## src/rtl/xadc_drp_sampler.sv

```systemverilog
// xadc_drp_sampler: reads the switch-selected XADC channel over DRP on each
// end-of-conversion and averages 2^AVG_LOG2 results into a 12-bit sample.
module xadc_drp_sampler #(
    parameter int AVG_LOG2 = 2,
    parameter int TIMEOUT  = 63
) (
    input  logic        CLK100MHZ,
    input  logic        ck_rst,
    input  logic [3:0]  sw,
    input  logic        eoc_in,
    input  logic        drdy_in,
    input  logic [15:0] do_in,
    output logic [6:0]  daddr_out,
    output logic        den_out,
    output logic        dwe_out,
    output logic [11:0] sample_out,
    output logic        sample_valid,
    output logic [3:0]  channel_out,
    output logic        timeout_err
);
    localparam int AW = 12 + AVG_LOG2;
    localparam int NW = AVG_LOG2 + 1;
    localparam int CW = $clog2(TIMEOUT + 1);
    localparam logic [NW-1:0] N_SAMP = NW'(1 << AVG_LOG2);

    typedef enum logic [1:0] {IDLE, REQ, WAIT, ACC} state_t;

    state_t          state;
    logic [3:0]      sw_meta, sw_sync;
    logic [3:0]      code, ch, win_ch;
    logic [6:0]      addr;
    logic [11:0]     data;
    logic [AW-1:0]   acc, sum;
    logic [NW-1:0]   n, nxt_n;
    logic [CW-1:0]   cnt;
    logic            restart;
    logic            unused;

    assign dwe_out = 1'b0;
    assign unused  = ^do_in[3:0];

    always_comb begin
        code = sw_sync > 4'd8 ? 4'd0 : sw_sync;
        addr = 7'h14;
        case (code)
            4'd1:    addr = 7'h15;
            4'd2:    addr = 7'h16;
            4'd3:    addr = 7'h17;
            4'd4:    addr = 7'h1F;
            4'd5:    addr = 7'h10;
            4'd6:    addr = 7'h1C;
            4'd7:    addr = 7'h1D;
            4'd8:    addr = 7'h1E;
            default: addr = 7'h14;
        endcase
    end

    // A window restarts when empty or when the read belongs to a different channel
    always_comb begin
        restart = (n == '0) || (ch != win_ch);
        sum     = (restart ? '0 : acc) + AW'(data);
        nxt_n   = (restart ? '0 : n) + NW'(1);
    end

    always_ff @(posedge CLK100MHZ or negedge ck_rst) begin
        if (!ck_rst) begin
            state        <= IDLE;
            sw_meta      <= '0;
            sw_sync      <= '0;
            daddr_out    <= 7'h14;
            den_out      <= 1'b0;
            sample_out   <= '0;
            sample_valid <= 1'b0;
            channel_out  <= '0;
            timeout_err  <= 1'b0;
            ch           <= '0;
            win_ch       <= '0;
            data         <= '0;
            acc          <= '0;
            n            <= '0;
            cnt          <= '0;
        end else begin
            sw_meta      <= sw;
            sw_sync      <= sw_meta;
            den_out      <= 1'b0;
            sample_valid <= 1'b0;
            timeout_err  <= 1'b0;
            case (state)
                IDLE: if (eoc_in) begin
                    daddr_out <= addr;
                    ch        <= code;
                    den_out   <= 1'b1;
                    state     <= REQ;
                end
                REQ: begin
                    cnt   <= '0;
                    state <= WAIT;
                end
                // Give-up point chosen so the error pulse lands TIMEOUT cycles after den
                WAIT: if (drdy_in) begin
                    data  <= do_in[15:4];
                    state <= ACC;
                end else if (cnt == CW'(TIMEOUT - 2)) begin
                    timeout_err <= 1'b1;
                    state       <= IDLE;
                end else begin
                    cnt <= cnt + CW'(1);
                end
                ACC: begin
                    state  <= IDLE;
                    win_ch <= ch;
                    if (nxt_n == N_SAMP) begin
                        sample_out   <= sum[AVG_LOG2 +: 12];
                        channel_out  <= ch;
                        sample_valid <= 1'b1;
                        acc          <= '0;
                        n            <= '0;
                    end else begin
                        acc <= sum;
                        n   <= nxt_n;
                    end
                end
                default: state <= IDLE;
            endcase
        end
    end
endmodule

```

## config.mk

```make
export PLATFORM = ihp-sg13g2
export DESIGN_NAME = xadc_drp_sampler
export DESIGN_NICKNAME = d
export VERILOG_FILES = /design/src/rtl/xadc_drp_sampler.sv
export SDC_FILE = /design/constraint.sdc
export NUM_CORES = 1
export LEC_CHECK = 0
export ABC_CLOCK_PERIOD_IN_PS = 4570
export BUFFER_PORTS_ARGS = -buffer_cell sg13g2_buf_2
export CORE_MARGIN = 25
export CORE_UTILIZATION = 45
export CTS_CLUSTER_SIZE = 6
export DETAILED_ROUTE_END_ITERATION = 8
export PLACE_DENSITY = 0.73
export SLEW_MARGIN = 30
export SYNTH_ARGS = -nofsm -noshare
export SYNTH_HDL_FRONTEND = slang
export SYNTH_SLANG_ARGS = --single-unit
```

## constraint.sdc

```tcl
create_clock -name CLK100MHZ -period 4.57 [get_ports CLK100MHZ]
set_clock_uncertainty 0.1 [all_clocks]
set_input_delay 0.457 -clock CLK100MHZ [delete_from_list [all_inputs] [get_ports CLK100MHZ]]
set_output_delay 0.457 -clock CLK100MHZ [all_outputs]
set_load 0.1 [all_outputs]
```

==> results of run 1 <==
## cells by family (layout without fill, tap and decap cells)
family,after synthesis,count (layout),synth area share (%)
AND/OR/NAND/NOR,161,161,19.02
XOR/XNOR,27,27,5.341
multiplexers,22,22,5.440
flip-flops,76,76,50.74
other,2,4,0.1978
AO/OA/AOI/OAI,103,103,14.14
buffers and inverters,57,114,5.119
## per-stage QoR
stage / area (µm²) / setup slack (ns) / power [mW] / hold WS, ns / util, %
finish: 8103 / 2.534 / 2.900 / 0.09494 / 51.07
detailed placement: 7689 / 2.534 / 2.466 / 0.08477 / 48.46
CTS: 8103 / 2.515 / 2.913 / 0.08631 / 51.07
floorplan: 7352 / 2.733 / 2.222 / 0.08358 / -
global placement: 7689 / 2.593 / 2.425 / 0.08445 / 48.46
global route: 8103 / 2.316 / 3.067 / 0.07605 / 51.07
## power by group
part | switching [mW] | total (mW) | internal, mW
Combinational | 0.720 | 1.09 | 0.370
Sequential | 0.147 | 1.37 | 1.22
Clock | 0.176 | 0.443 | 0.266
## metal layers
metal | wire length [µm] | share of wire [%] | GRT usage (%)
Metal5 | 0 | 0 | 0
Metal4 | 296 | 2.3 | 0.02888
Metal3 | 5145 | 40 | 8.294
Metal2 | 7291 | 57 | 15.52
## state kept, by name (all words and copies together), names as in the netlist
name,flops
cnt,6
win_ch,4
data,12
daddr_out,4
den_out,1
channel_out,4
state,2
ch,4
n,3
sw_sync,4
timeout_err,1
sample_valid,1
sw_meta,4
acc,14
sample_out,12
## worst paths after layout
check	slack, ns	startpoint	to
hold / removal	0.09	sw_meta[0]	sw_sync[0]
setup / recovery	2.53	ch[3]	sample_out[10]
max in group asynchronous	3.35	ck_rst	sample_out[3]
hold reg to reg	0.09	sw_meta[0]	sw_sync[0]
setup reg to reg	2.53	ch[3]	sample_out[10]
min in group asynchronous	0.25	ck_rst	sw_meta[3]
## layout make-up
| class | count | area (µm²) |
|---|---|---|
| fillers | 914 | 7764 |
| flip-flops and latches | 76 | 3723 |
| multi-input cells | 313 | 3224 |
| repair buffers | 72 | 598.8 |
| clock buffers | 17 | 391.9 |
| inverters | 21 | 114.3 |
| tie cells | 4 | 29.03 |
| clock inverters | 4 | 21.77 |
## Yosys cell counts, drive strengths merged
cell type and n:
a22oi 6, nand2 53, xor2 10, tielo 1
a21o 15, nor4 4, tiehi 1, mux2 22
nand3 14, o21ai 51, nand3b 4, buf 36
dfrbpq 76, or2 3, or3 2, nor2b 6
and4 1, inv 21, a221oi 7, nor2 28
nor3 13, xnor2 17, and3 4, nand2b 7
a21oi 24, nand4 10, and2 12
## worst register-to-register path: cells and delay by family, from the launching register on
family                 cells  stage delay, ns
AO/OA/AOI/OAI              3            0.44
buffers and inverters      2            0.35
flip-flops                 1            0.21
AND/OR/NAND/NOR            4            0.67
XOR/XNOR                   1            0.13
==> metrics.txt, run 1 <==
minimum clock period after layout=2.036 ns; ANT nets after route=0; fin cells=507; power density cells=357.9 nW/µm²; Max Slew Vio Count=0; type of origin of the critical path=register; Hold Buf Count CTS=0; crit share post-route=44.55%; RSZ-0062 raised after global routing=false; DRC Markers=0; worst skew pair latency=0.33 ns; Worst Setup End Kind=register; Nets=529; Crit-path slowest cell=dfrbpq_1; I/O pin total=51; GRT Util Overall=5.749%; cell leakage power=524.1 nW; max_cap viols=0; final-report setup violation count=0; Worst-Margin Slew=0.3644 ns; initial antenna violation count=0; first-pass GRT wire length=20.65 mm; number of global-route vias before repair=3,233; core box area=15,870 µm²; CTS root buf=buf_4; share of layout cells above drive strength 1=12.03%; Die X=177.7 µm; antenna diode count=0; commonest cells after routing, fill and taps aside=dfrbpq_1 (76), nand2_1 (53), o21ai_1 (51); CTS resizes=0; instance count on the critical path=10; Final Hold Vio Count=0; gr ovfl total=0; Seq/Total Area, Yosys=50.74%; clock tree buffer depth=2; Setup Buffers After CTS=0; instance count of the mapped netlist=448; Port Buffers=42; arrival time at the worst endpoint=2.13 ns; CTS tree=done; most common library cell in the layout ignoring fill and taps=dfrbpq_1; Hold Crit Class=reg -> reg; Synth top area share=50.74%; CP top delay family=simple AND/OR/NAND/NOR gates; Wirelength per Cell=25.11 µm; DRT Pass-1 Iters=4; Mean Syn Cell Area=16.38 µm²; peak supply drop=0.003684 V; htree depth=4; Via Count=3,186; final setup TNS=0 ns; DRT iter0 DRCs=176; hold-critical path depth=0; largest net degree at the start of global routing=17; status=finished, violations left; Yosys Warn Count=2; synth top area cells=dfrbpq_1 (51%), o21ai_1 (6.3%), mux2_1 (5.4%); highest cell delay on the worst timing path=0.21 ns; Clock Sinks=76; Buf+Inv Stages, Crit Path=2; leading area contributor after synthesis=dfrbpq_1; final wirelength=12.73 mm; number of CTS-inserted buffers=17; Area growth, synth to finish=10.44%; Slew headroom=85.47%; CP Cell Sequence=xor2_1 -> nor4_2 -> buf_1 -> and2_1 -> buf_1 -> nand2_1 -> o21ai_1 -> and3_1 -> a221oi_1 -> o21ai_1; starting density of the core=46.24%; gp weighted congestion=0.4926; cell area after synthesis=7337 µm²; Die H=177.7 µm; Netlist cell types=29; R2R cell count=10; violated checks=fanout limit; pins over their fanout limit=1; Well Taps=0; clock slew seen by the registers of the worst setup and hold paths=0.03 ns; Crit Path Class=reg -> reg; Cell Rows=33; CP Data Required Time=4.66 ns; hpwl dp=9.751 mm; die area=31,570 µm²; vias per cell=6.284; Synth Register Bits=76; placed cell count=486; Max Freq=491.1 MHz; crit-path max FO=8
Note: power is estimated with default switching activity, not from simulation.
==> run 2, diff against run 1 <==
--- a/config.mk
+++ b/config.mk
@@ -5,13 +5,13 @@
 export SDC_FILE = /design/constraint.sdc
 export NUM_CORES = 1
 export LEC_CHECK = 0
-export ABC_CLOCK_PERIOD_IN_PS = 4570
+export ABC_CLOCK_PERIOD_IN_PS = 1700
 export BUFFER_PORTS_ARGS = -buffer_cell sg13g2_buf_2
 export CORE_MARGIN = 25
 export CORE_UTILIZATION = 45
 export CTS_CLUSTER_SIZE = 6
 export DETAILED_ROUTE_END_ITERATION = 8
-export PLACE_DENSITY = 0.73
+export PLACE_DENSITY = 0.76
 export SLEW_MARGIN = 30
 export SYNTH_ARGS = -nofsm -noshare
 export SYNTH_HDL_FRONTEND = slang
==> constraint.sdc (replaced) <==
create_clock -name CLK100MHZ -period 1.7 [get_ports CLK100MHZ]
set_clock_uncertainty 0.1 [all_clocks]
set_input_delay 0.17 -clock CLK100MHZ [delete_from_list [all_inputs] [get_ports CLK100MHZ]]
set_output_delay 0.17 -clock CLK100MHZ [all_outputs]
set_load 0.1 [all_outputs]
==> run 2 against run 1 <==
Against the previous run:
- the flow finishes with violations (fanout limit, setup timing)
- cell count increased by 15%
- global-route usage is 0.46 points higher
- largest power group unchanged
- count of clock-buffer cells in the layout grew 10
- utilization grew 5.2 points
- flip-flop and latch count stayed put
- cell area grew 10%
- critical path depth grew 2
- fmax rose by 14%
- routed wire length rose by 11%
- first-iteration DRC count is 21% lower
- worst setup slack lost 2.6 ns
- sequential power rose to 2.7 times the previous value
- critical path type unchanged
==> metrics.txt, run 2 (synthesis results as in run 1) <==
status=finished, violations left (unchanged); violated checks=fanout limit, setup timing (was fanout limit); Nets=595 (was 529); Max Slew Vio Count=0 (unchanged); WHS=0.07471 ns (was 0.09494 ns); Worst Setup End Kind=register (unchanged); Port Buffers=42 (unchanged); Cell Rows=33 (unchanged); placed cell count=522 (was 486); power density cells=935.2 nW/µm² (was 357.9 nW/µm²); die area=31,570 µm² (unchanged); combinational group share of total power=40.8% (was 37.6%); ANT nets after route=0 (unchanged); Die H=177.7 µm (unchanged); Top reg by flops=acc (unchanged); highest cell delay on the worst timing path=0.22 ns (was 0.21 ns); setup slack, reg-to-reg=-0.08 ns (was 2.53 ns); number of global-route vias before repair=3,553 (was 3,233); first-pass GRT wire length=22.66 mm (was 20.65 mm); CP Data Required Time=1.80 ns (was 4.66 ns); fin cells=583 (was 507); DRT iter0 DRCs=139 (was 176); share of layout cells above drive strength 1=15.78% (was 12.03%); Crit Path Class=reg -> reg (unchanged); GRT Util Overall=6.212% (was 5.749%); arrival time at the worst endpoint=1.88 ns (was 2.13 ns); vias per cell=6.201 (was 6.284); DRC Markers=0 (unchanged); Pint=5.309 mW (was 1.857 mW); Wirelength per Cell=24.31 µm (was 25.11 µm); post-layout power=8.345 mW (was 2.900 mW); minimum clock period after layout=1.783 ns (was 2.036 ns); Via Count=3,615 (was 3,186); final worst setup slack=-0.08286 ns (was 2.534 ns); hpwl dp=10.28 mm (was 9.751 mm); Top cell by count, worst path=buf_1; max_cap viols=0 (unchanged); Area growth, synth to finish=21.61% (was 10.44%); Flop pwr share=43.8% (was 47.1%); peak supply drop=0.01703 V (was 0.003684 V); final-report setup violation count=12 (was 0); pins over their fanout limit=1 (unchanged); CP Cell Sequence=xor2_1 -> nor4_2 -> nand3_1 -> a221oi_1 -> buf_2 -> nor2b_2 -> buf_1 -> nor2_2 -> xnor2_1 -> buf_1 -> nand3b_1 -> o21ai_1 (was xor2_1 -> nor4_2 -> buf_1 -> and2_1 -> buf_1 -> nand2_1 -> o21ai_1 -> and3_1 -> a221oi_1 -> o21ai_1); core box area=15,870 µm² (unchanged); Clock Sinks=76 (unchanged); final wirelength=14.17 mm (was 12.73 mm); number of CTS-inserted buffers=17 (unchanged); cell leakage power=490.2 nW (was 524.1 nW); clock tree buffer depth=2 (unchanged); RSZ-0062 raised after global routing=true (was false); gp weighted congestion=0.4870 (was 0.4926); most common library cell in the layout ignoring fill and taps=buf_1 (was dfrbpq_1); R2R cell count=12 (was 10); Final Hold Vio Count=0 (unchanged); Metal2 Routed Length=7.756 mm (was 7.291 mm); Max Freq=560.9 MHz (was 491.1 MHz); Metal3 WL post-DR=5.814 mm (was 5.145 mm); Slew headroom=90.34% (was 85.47%); type of origin of the critical path=register (unchanged); antenna diode count=0 (unchanged); clock network power share=15.4% (was 15.3%); max reg flops=14 (unchanged); top flop regs=acc x14, data x12, sample_out x12 (unchanged); Psw=3.036 mW (was 1.043 mW); final core utilization=56.24% (was 51.07%); Crit-path slowest cell=nor4_2 (was dfrbpq_1); gr ovfl total=0 (unchanged); starting density of the core=46.24% (unchanged); Well Taps=0 (unchanged); Die X=177.7 µm (unchanged); clock slew seen by the registers of the worst setup and hold paths=0.03 ns (about the same); I/O pin total=51 (unchanged); crit-path max FO=4 (was 8); largest net degree at the start of global routing=17 (unchanged); initial antenna violation count=0 (unchanged); R2R Path End=acc[11] (was sample_out[10]); Hold Crit Class=in -> async (was reg -> reg); RR Startpoint=ch[3] (unchanged); CTS root buf=buf_4 (unchanged); CTS tree=done (unchanged); worst skew pair latency=0.33 ns (about the same); crit share post-route=104.9% (was 44.55%); pre-CTS WS=-0.1013 ns (was 2.534 ns); htree depth=4 (unchanged); Net Sw Frac=36.38% (was 35.96%); commonest cells after routing, fill and taps aside=buf_1 (76), dfrbpq_1 (69), buf_2 (53) (was dfrbpq_1 (76), nand2_1 (53), o21ai_1 (51)); Metal4 routed WL=599 µm (was 296 µm); DRT Pass-1 Iters=4 (unchanged); Worst-Margin Slew=0.2422 ns (was 0.3644 ns)
run 2: area by class of cell:
| class | count | area [µm²] |
|---|---|---|
| Inverter | 21 | 116.1 |
| Clock inverter | 4 | 21.77 |
| Sequential cell | 76 | 3736 |
| Tie cell | 4 | 29.03 |
| Multi-Input combinational cell | 313 | 3286 |
| Fill cell | 847 | 6944 |
| Timing Repair Buffer | 138 | 1270 |
| Clock buffer | 27 | 464.5 |
run 2: through the flow:
step,setup TNS (ns),instance area [µm²]
final,-0.6783,8923
after global routing,-3.177,8923
after CTS,-0.2869,8847
after detailed placement,-0.7041,7969
after global placement,-0.1423,7969
after floorplan,-0.8705,7361
run 2: worst max path at each step:
stage	slack (ns)	cells after the start	start	to
floorplan	-0.11	9	ch[1]	acc[10]
global placement	-0.04	10	win_ch[1]	sample_out[8]
detailed placement	-0.10	10	win_ch[1]	acc[10]
CTS	-0.05	10	ch[3]	acc[10]
global route	-0.24	10	ch[3]	sample_out[10]
finish	-0.08	12	ch[3]	acc[11]
run 2: what timing repair did:
action | CTS | global route
pin swaps | 16 | 11
setup buffers | 7 | 4
resized for setup | 10 | 13
hold buffers | 19 | 0
setup endpoints to repair | 16 | 30
endpoints found under the hold margin | 19 | 0
run 2: power by group through the flow:
stage          combinational, mW  sequential (mW)  clock [mW]
2_1_floorplan               1.88             4.10           0
3_3_place_gp                3.07             3.63           0
3_5_place_dp                3.16             3.66           0
4_1_cts                     3.28             3.65        1.30
5_1_grt                     3.70             3.72        1.39
6_report                    3.40             3.66        1.28
run 2: critical path, delay by kind of cell, from the launching register on:
family                    cells  cell delay (ns)
AOI/OAI and AO/OA             2             0.22
xor gates and xnor gates      2             0.23
buffers and inverters         3             0.32
DFF                           1             0.19
and+or+nand+nor               5             0.60
run 2: metal layers:
| layer | part of all wire, % | up-vias | global-route usage [%] |
|---|---|---|---|
| Metal1 | - | 1841 | - |
| Metal2 | 55 | 1644 | 16.97 |
| Metal3 | 41 | 130 | 8.804 |
| Metal4 | 4.2 | 0 | 0.04332 |
| Metal5 | 0 | - | 0 |
==> run 3, diff against run 2 <==
--- a/config.mk
+++ b/config.mk
@@ -7,8 +7,10 @@
 export LEC_CHECK = 0
 export ABC_CLOCK_PERIOD_IN_PS = 1700
 export BUFFER_PORTS_ARGS = -buffer_cell sg13g2_buf_2
+export CAP_MARGIN = 5
 export CORE_MARGIN = 25
 export CORE_UTILIZATION = 45
+export CTS_BUF_LIST = sg13g2_buf_4
 export CTS_CLUSTER_SIZE = 6
 export DETAILED_ROUTE_END_ITERATION = 8
 export PLACE_DENSITY = 0.76
==> run 3 against run 2 <==
Against the previous run:
- the run still ends with fanout limit, setup timing unresolved
- cell area decreased by 2.2%
- worst setup slack improved by 0.0049 ns
- routed wire length decreased by 2.1%
- register-to-register slack about the same
- largest cell class unchanged
- worst hold slack improved by 0.022 ns
- cell count decreased by 0.34%
==> metrics.txt, run 3 (synthesis results as in run 1) <==
Via Count=3,555 (was 3,615); CTS root buf=buf_4 (unchanged); DRC Markers=0 (unchanged); DRT Pass-1 Iters=4 (unchanged); final worst setup slack=-0.07792 ns (was -0.08286 ns); clock tree buffer depth=2 (unchanged); worst skew pair latency=0.29 ns (was 0.33 ns); instance count on the critical path=11 (was 12); commonest cells after routing, fill and taps aside=dfrbpq_1 (70), buf_1 (64), buf_2 (54) (was buf_1 (76), dfrbpq_1 (69), buf_2 (53)); hold-critical path depth=0; largest net degree at the start of global routing=17 (unchanged); share of layout cells above drive strength 1=15.66% (was 15.78%); CP Cell Sequence=xor2_1 -> nor4_2 -> buf_1 -> nand4_1 -> a221oi_1 -> buf_2 -> nand4_1 -> nand4_1 -> nor3_2 -> xnor2_1 -> o21ai_1 (was xor2_1 -> nor4_2 -> nand3_1 -> a221oi_1 -> buf_2 -> nor2b_2 -> buf_1 -> nor2_2 -> xnor2_1 -> buf_1 -> nand3b_1 -> o21ai_1); Top reg by flops=acc (unchanged); RSZ-0062 raised after global routing=true (unchanged); violated checks=fanout limit, setup timing (unchanged); CTS tree=done (unchanged); Die H=177.7 µm (unchanged); Hold Crit Class=reg -> reg (was in -> async); max reg flops=14 (unchanged); footprint of the multi-input gates=3280 µm² (was 3286 µm²); final-report setup violation count=9 (was 12); number of CTS-inserted buffers=17 (unchanged); CP Data Required Time=1.76 ns (was 1.80 ns); GRT Util Overall=6.139% (was 6.212%); Worst-Margin Slew=0.2511 ns (was 0.2422 ns); placed cell count=522 (unchanged); Sequential Area=3734 µm² (was 3736 µm²); crit-path max FO=4 (unchanged); peak supply drop=0.01356 V (was 0.01703 V); Worst Setup End Kind=register (unchanged); highest cell delay on the worst timing path=0.22 ns (about the same); CP top delay family=simple AND/OR/NAND/NOR gates (unchanged); Buf+Inv Stages, Crit Path=2 (was 3); starting density of the core=46.24% (unchanged); antenna diode count=0 (unchanged); top flop regs=acc x14, data x12, sample_out x12 (unchanged); Cell Rows=33 (unchanged); Slew headroom=89.98% (was 90.34%); status=finished, violations left (unchanged); vias per cell=6.119 (was 6.201); Well Taps=0 (unchanged); power density cells=895.2 nW/µm² (was 935.2 nW/µm²); type of origin of the critical path=register (unchanged); final wirelength=13.88 mm (was 14.17 mm); gr ovfl total=0 (unchanged); Top cell by count, worst path=nand4_1 (was buf_1); DRT iter0 DRCs=153 (was 139); crit share post-route=104.6% (was 104.9%); WHS=0.09719 ns (was 0.07471 ns); clock slew seen by the registers of the worst setup and hold paths=0.05 ns (was 0.03 ns); gp weighted congestion=0.4870 (unchanged); die area=31,570 µm² (unchanged); hpwl dp=10.28 mm (unchanged); Crit-path slowest cell=nor4_2 (unchanged); ANT nets after route=0 (unchanged); I/O pin total=51 (unchanged); R2R cell count=11 (was 12); initial antenna violation count=0 (unchanged); Nets=593 (was 595); Area growth, synth to finish=18.99% (was 21.61%); cell leakage power=495.3 nW (was 490.2 nW); Final Hold Vio Count=0 (unchanged); Max Freq=562.5 MHz (was 560.9 MHz); core box area=15,870 µm² (unchanged); Crit Path Class=reg -> reg (unchanged); pins over their fanout limit=1 (unchanged); most common library cell in the layout ignoring fill and taps=dfrbpq_1 (was buf_1); Die X=177.7 µm (unchanged); first-pass GRT wire length=22.28 mm (was 22.66 mm); Port Buffers=42 (unchanged); number of global-route vias before repair=3,552 (was 3,553); fin cells=581 (was 583); htree depth=4 (unchanged); arrival time at the worst endpoint=1.84 ns (was 1.88 ns); minimum clock period after layout=1.778 ns (was 1.783 ns); Filler Cells Inserted=863 (was 847); Wirelength per Cell=23.89 µm (was 24.31 µm); Max Slew Vio Count=0 (unchanged); Clock Sinks=76 (unchanged); max_cap viols=0 (unchanged)
-- run 3: path summary, 6_finish.rpt --
path,startpoint,end,slack (ns)
worst max register to register,ch[3],acc[9],-0.08
worst max-delay path,ch[3],acc[9],-0.08
worst min-delay path,sw_meta[0],sw_sync[0],0.1
min in group asynchronous,ck_rst,state[1],0.11
max in group asynchronous,ck_rst,n[2],0.96
worst min register to register,sw_meta[0],sw_sync[0],0.1
-- run 3: final cells by class --
| cell class | count | area share (%) |
|---|---|---|
| clock buffer | 17 | 2.826 |
| clock inverter | 14 | 0.8728 |
| inverter | 21 | 1.330 |
| multi-input combinational | 313 | 37.57 |
| sequential | 76 | 42.77 |
| tie | 4 | 0.3325 |
| timing repair buffer | 136 | 14.30 |
-- run 3: through the flow --
step	instance area [µm²]	util [%]	power [mW]	worst slack (ns)	setup TNS, ns
after floorplan	7361	-	5.982	-0.1092	-0.8705
after global placement	7969	50.22	6.700	-0.03886	-0.1423
after detailed placement	7969	50.22	6.826	-0.1013	-0.7041
after CTS	8666	54.61	7.742	-0.04926	-0.2553
after global routing	8731	55.03	8.290	-0.2369	-3.038
final	8731	55.03	7.816	-0.07792	-0.4398
-- run 3: timing repair --
action / in CTS / in global routing
setup buffers: 7 / 3
setup endpoints to repair: 16 / 30
endpoints found under the hold margin: 18 / 0
resized for setup: 9 / 13
pin swaps: 14 / 7
hold buffers: 18 / 0
gates cloned: 0 / 0
-- run 3: where the power goes --
part	switching [mW]	internal (mW)
combinational	2.13	1.22
clock	0.434	0.389
sequential	0.360	3.28
-- run 3: metal layers --
metal	wire length, µm	share of wire, %	global-route usage (%)
Metal5	0	0	0
Metal2	7521	54	16.43
Metal4	544	3.9	0.07219
Metal3	5812	42	8.937
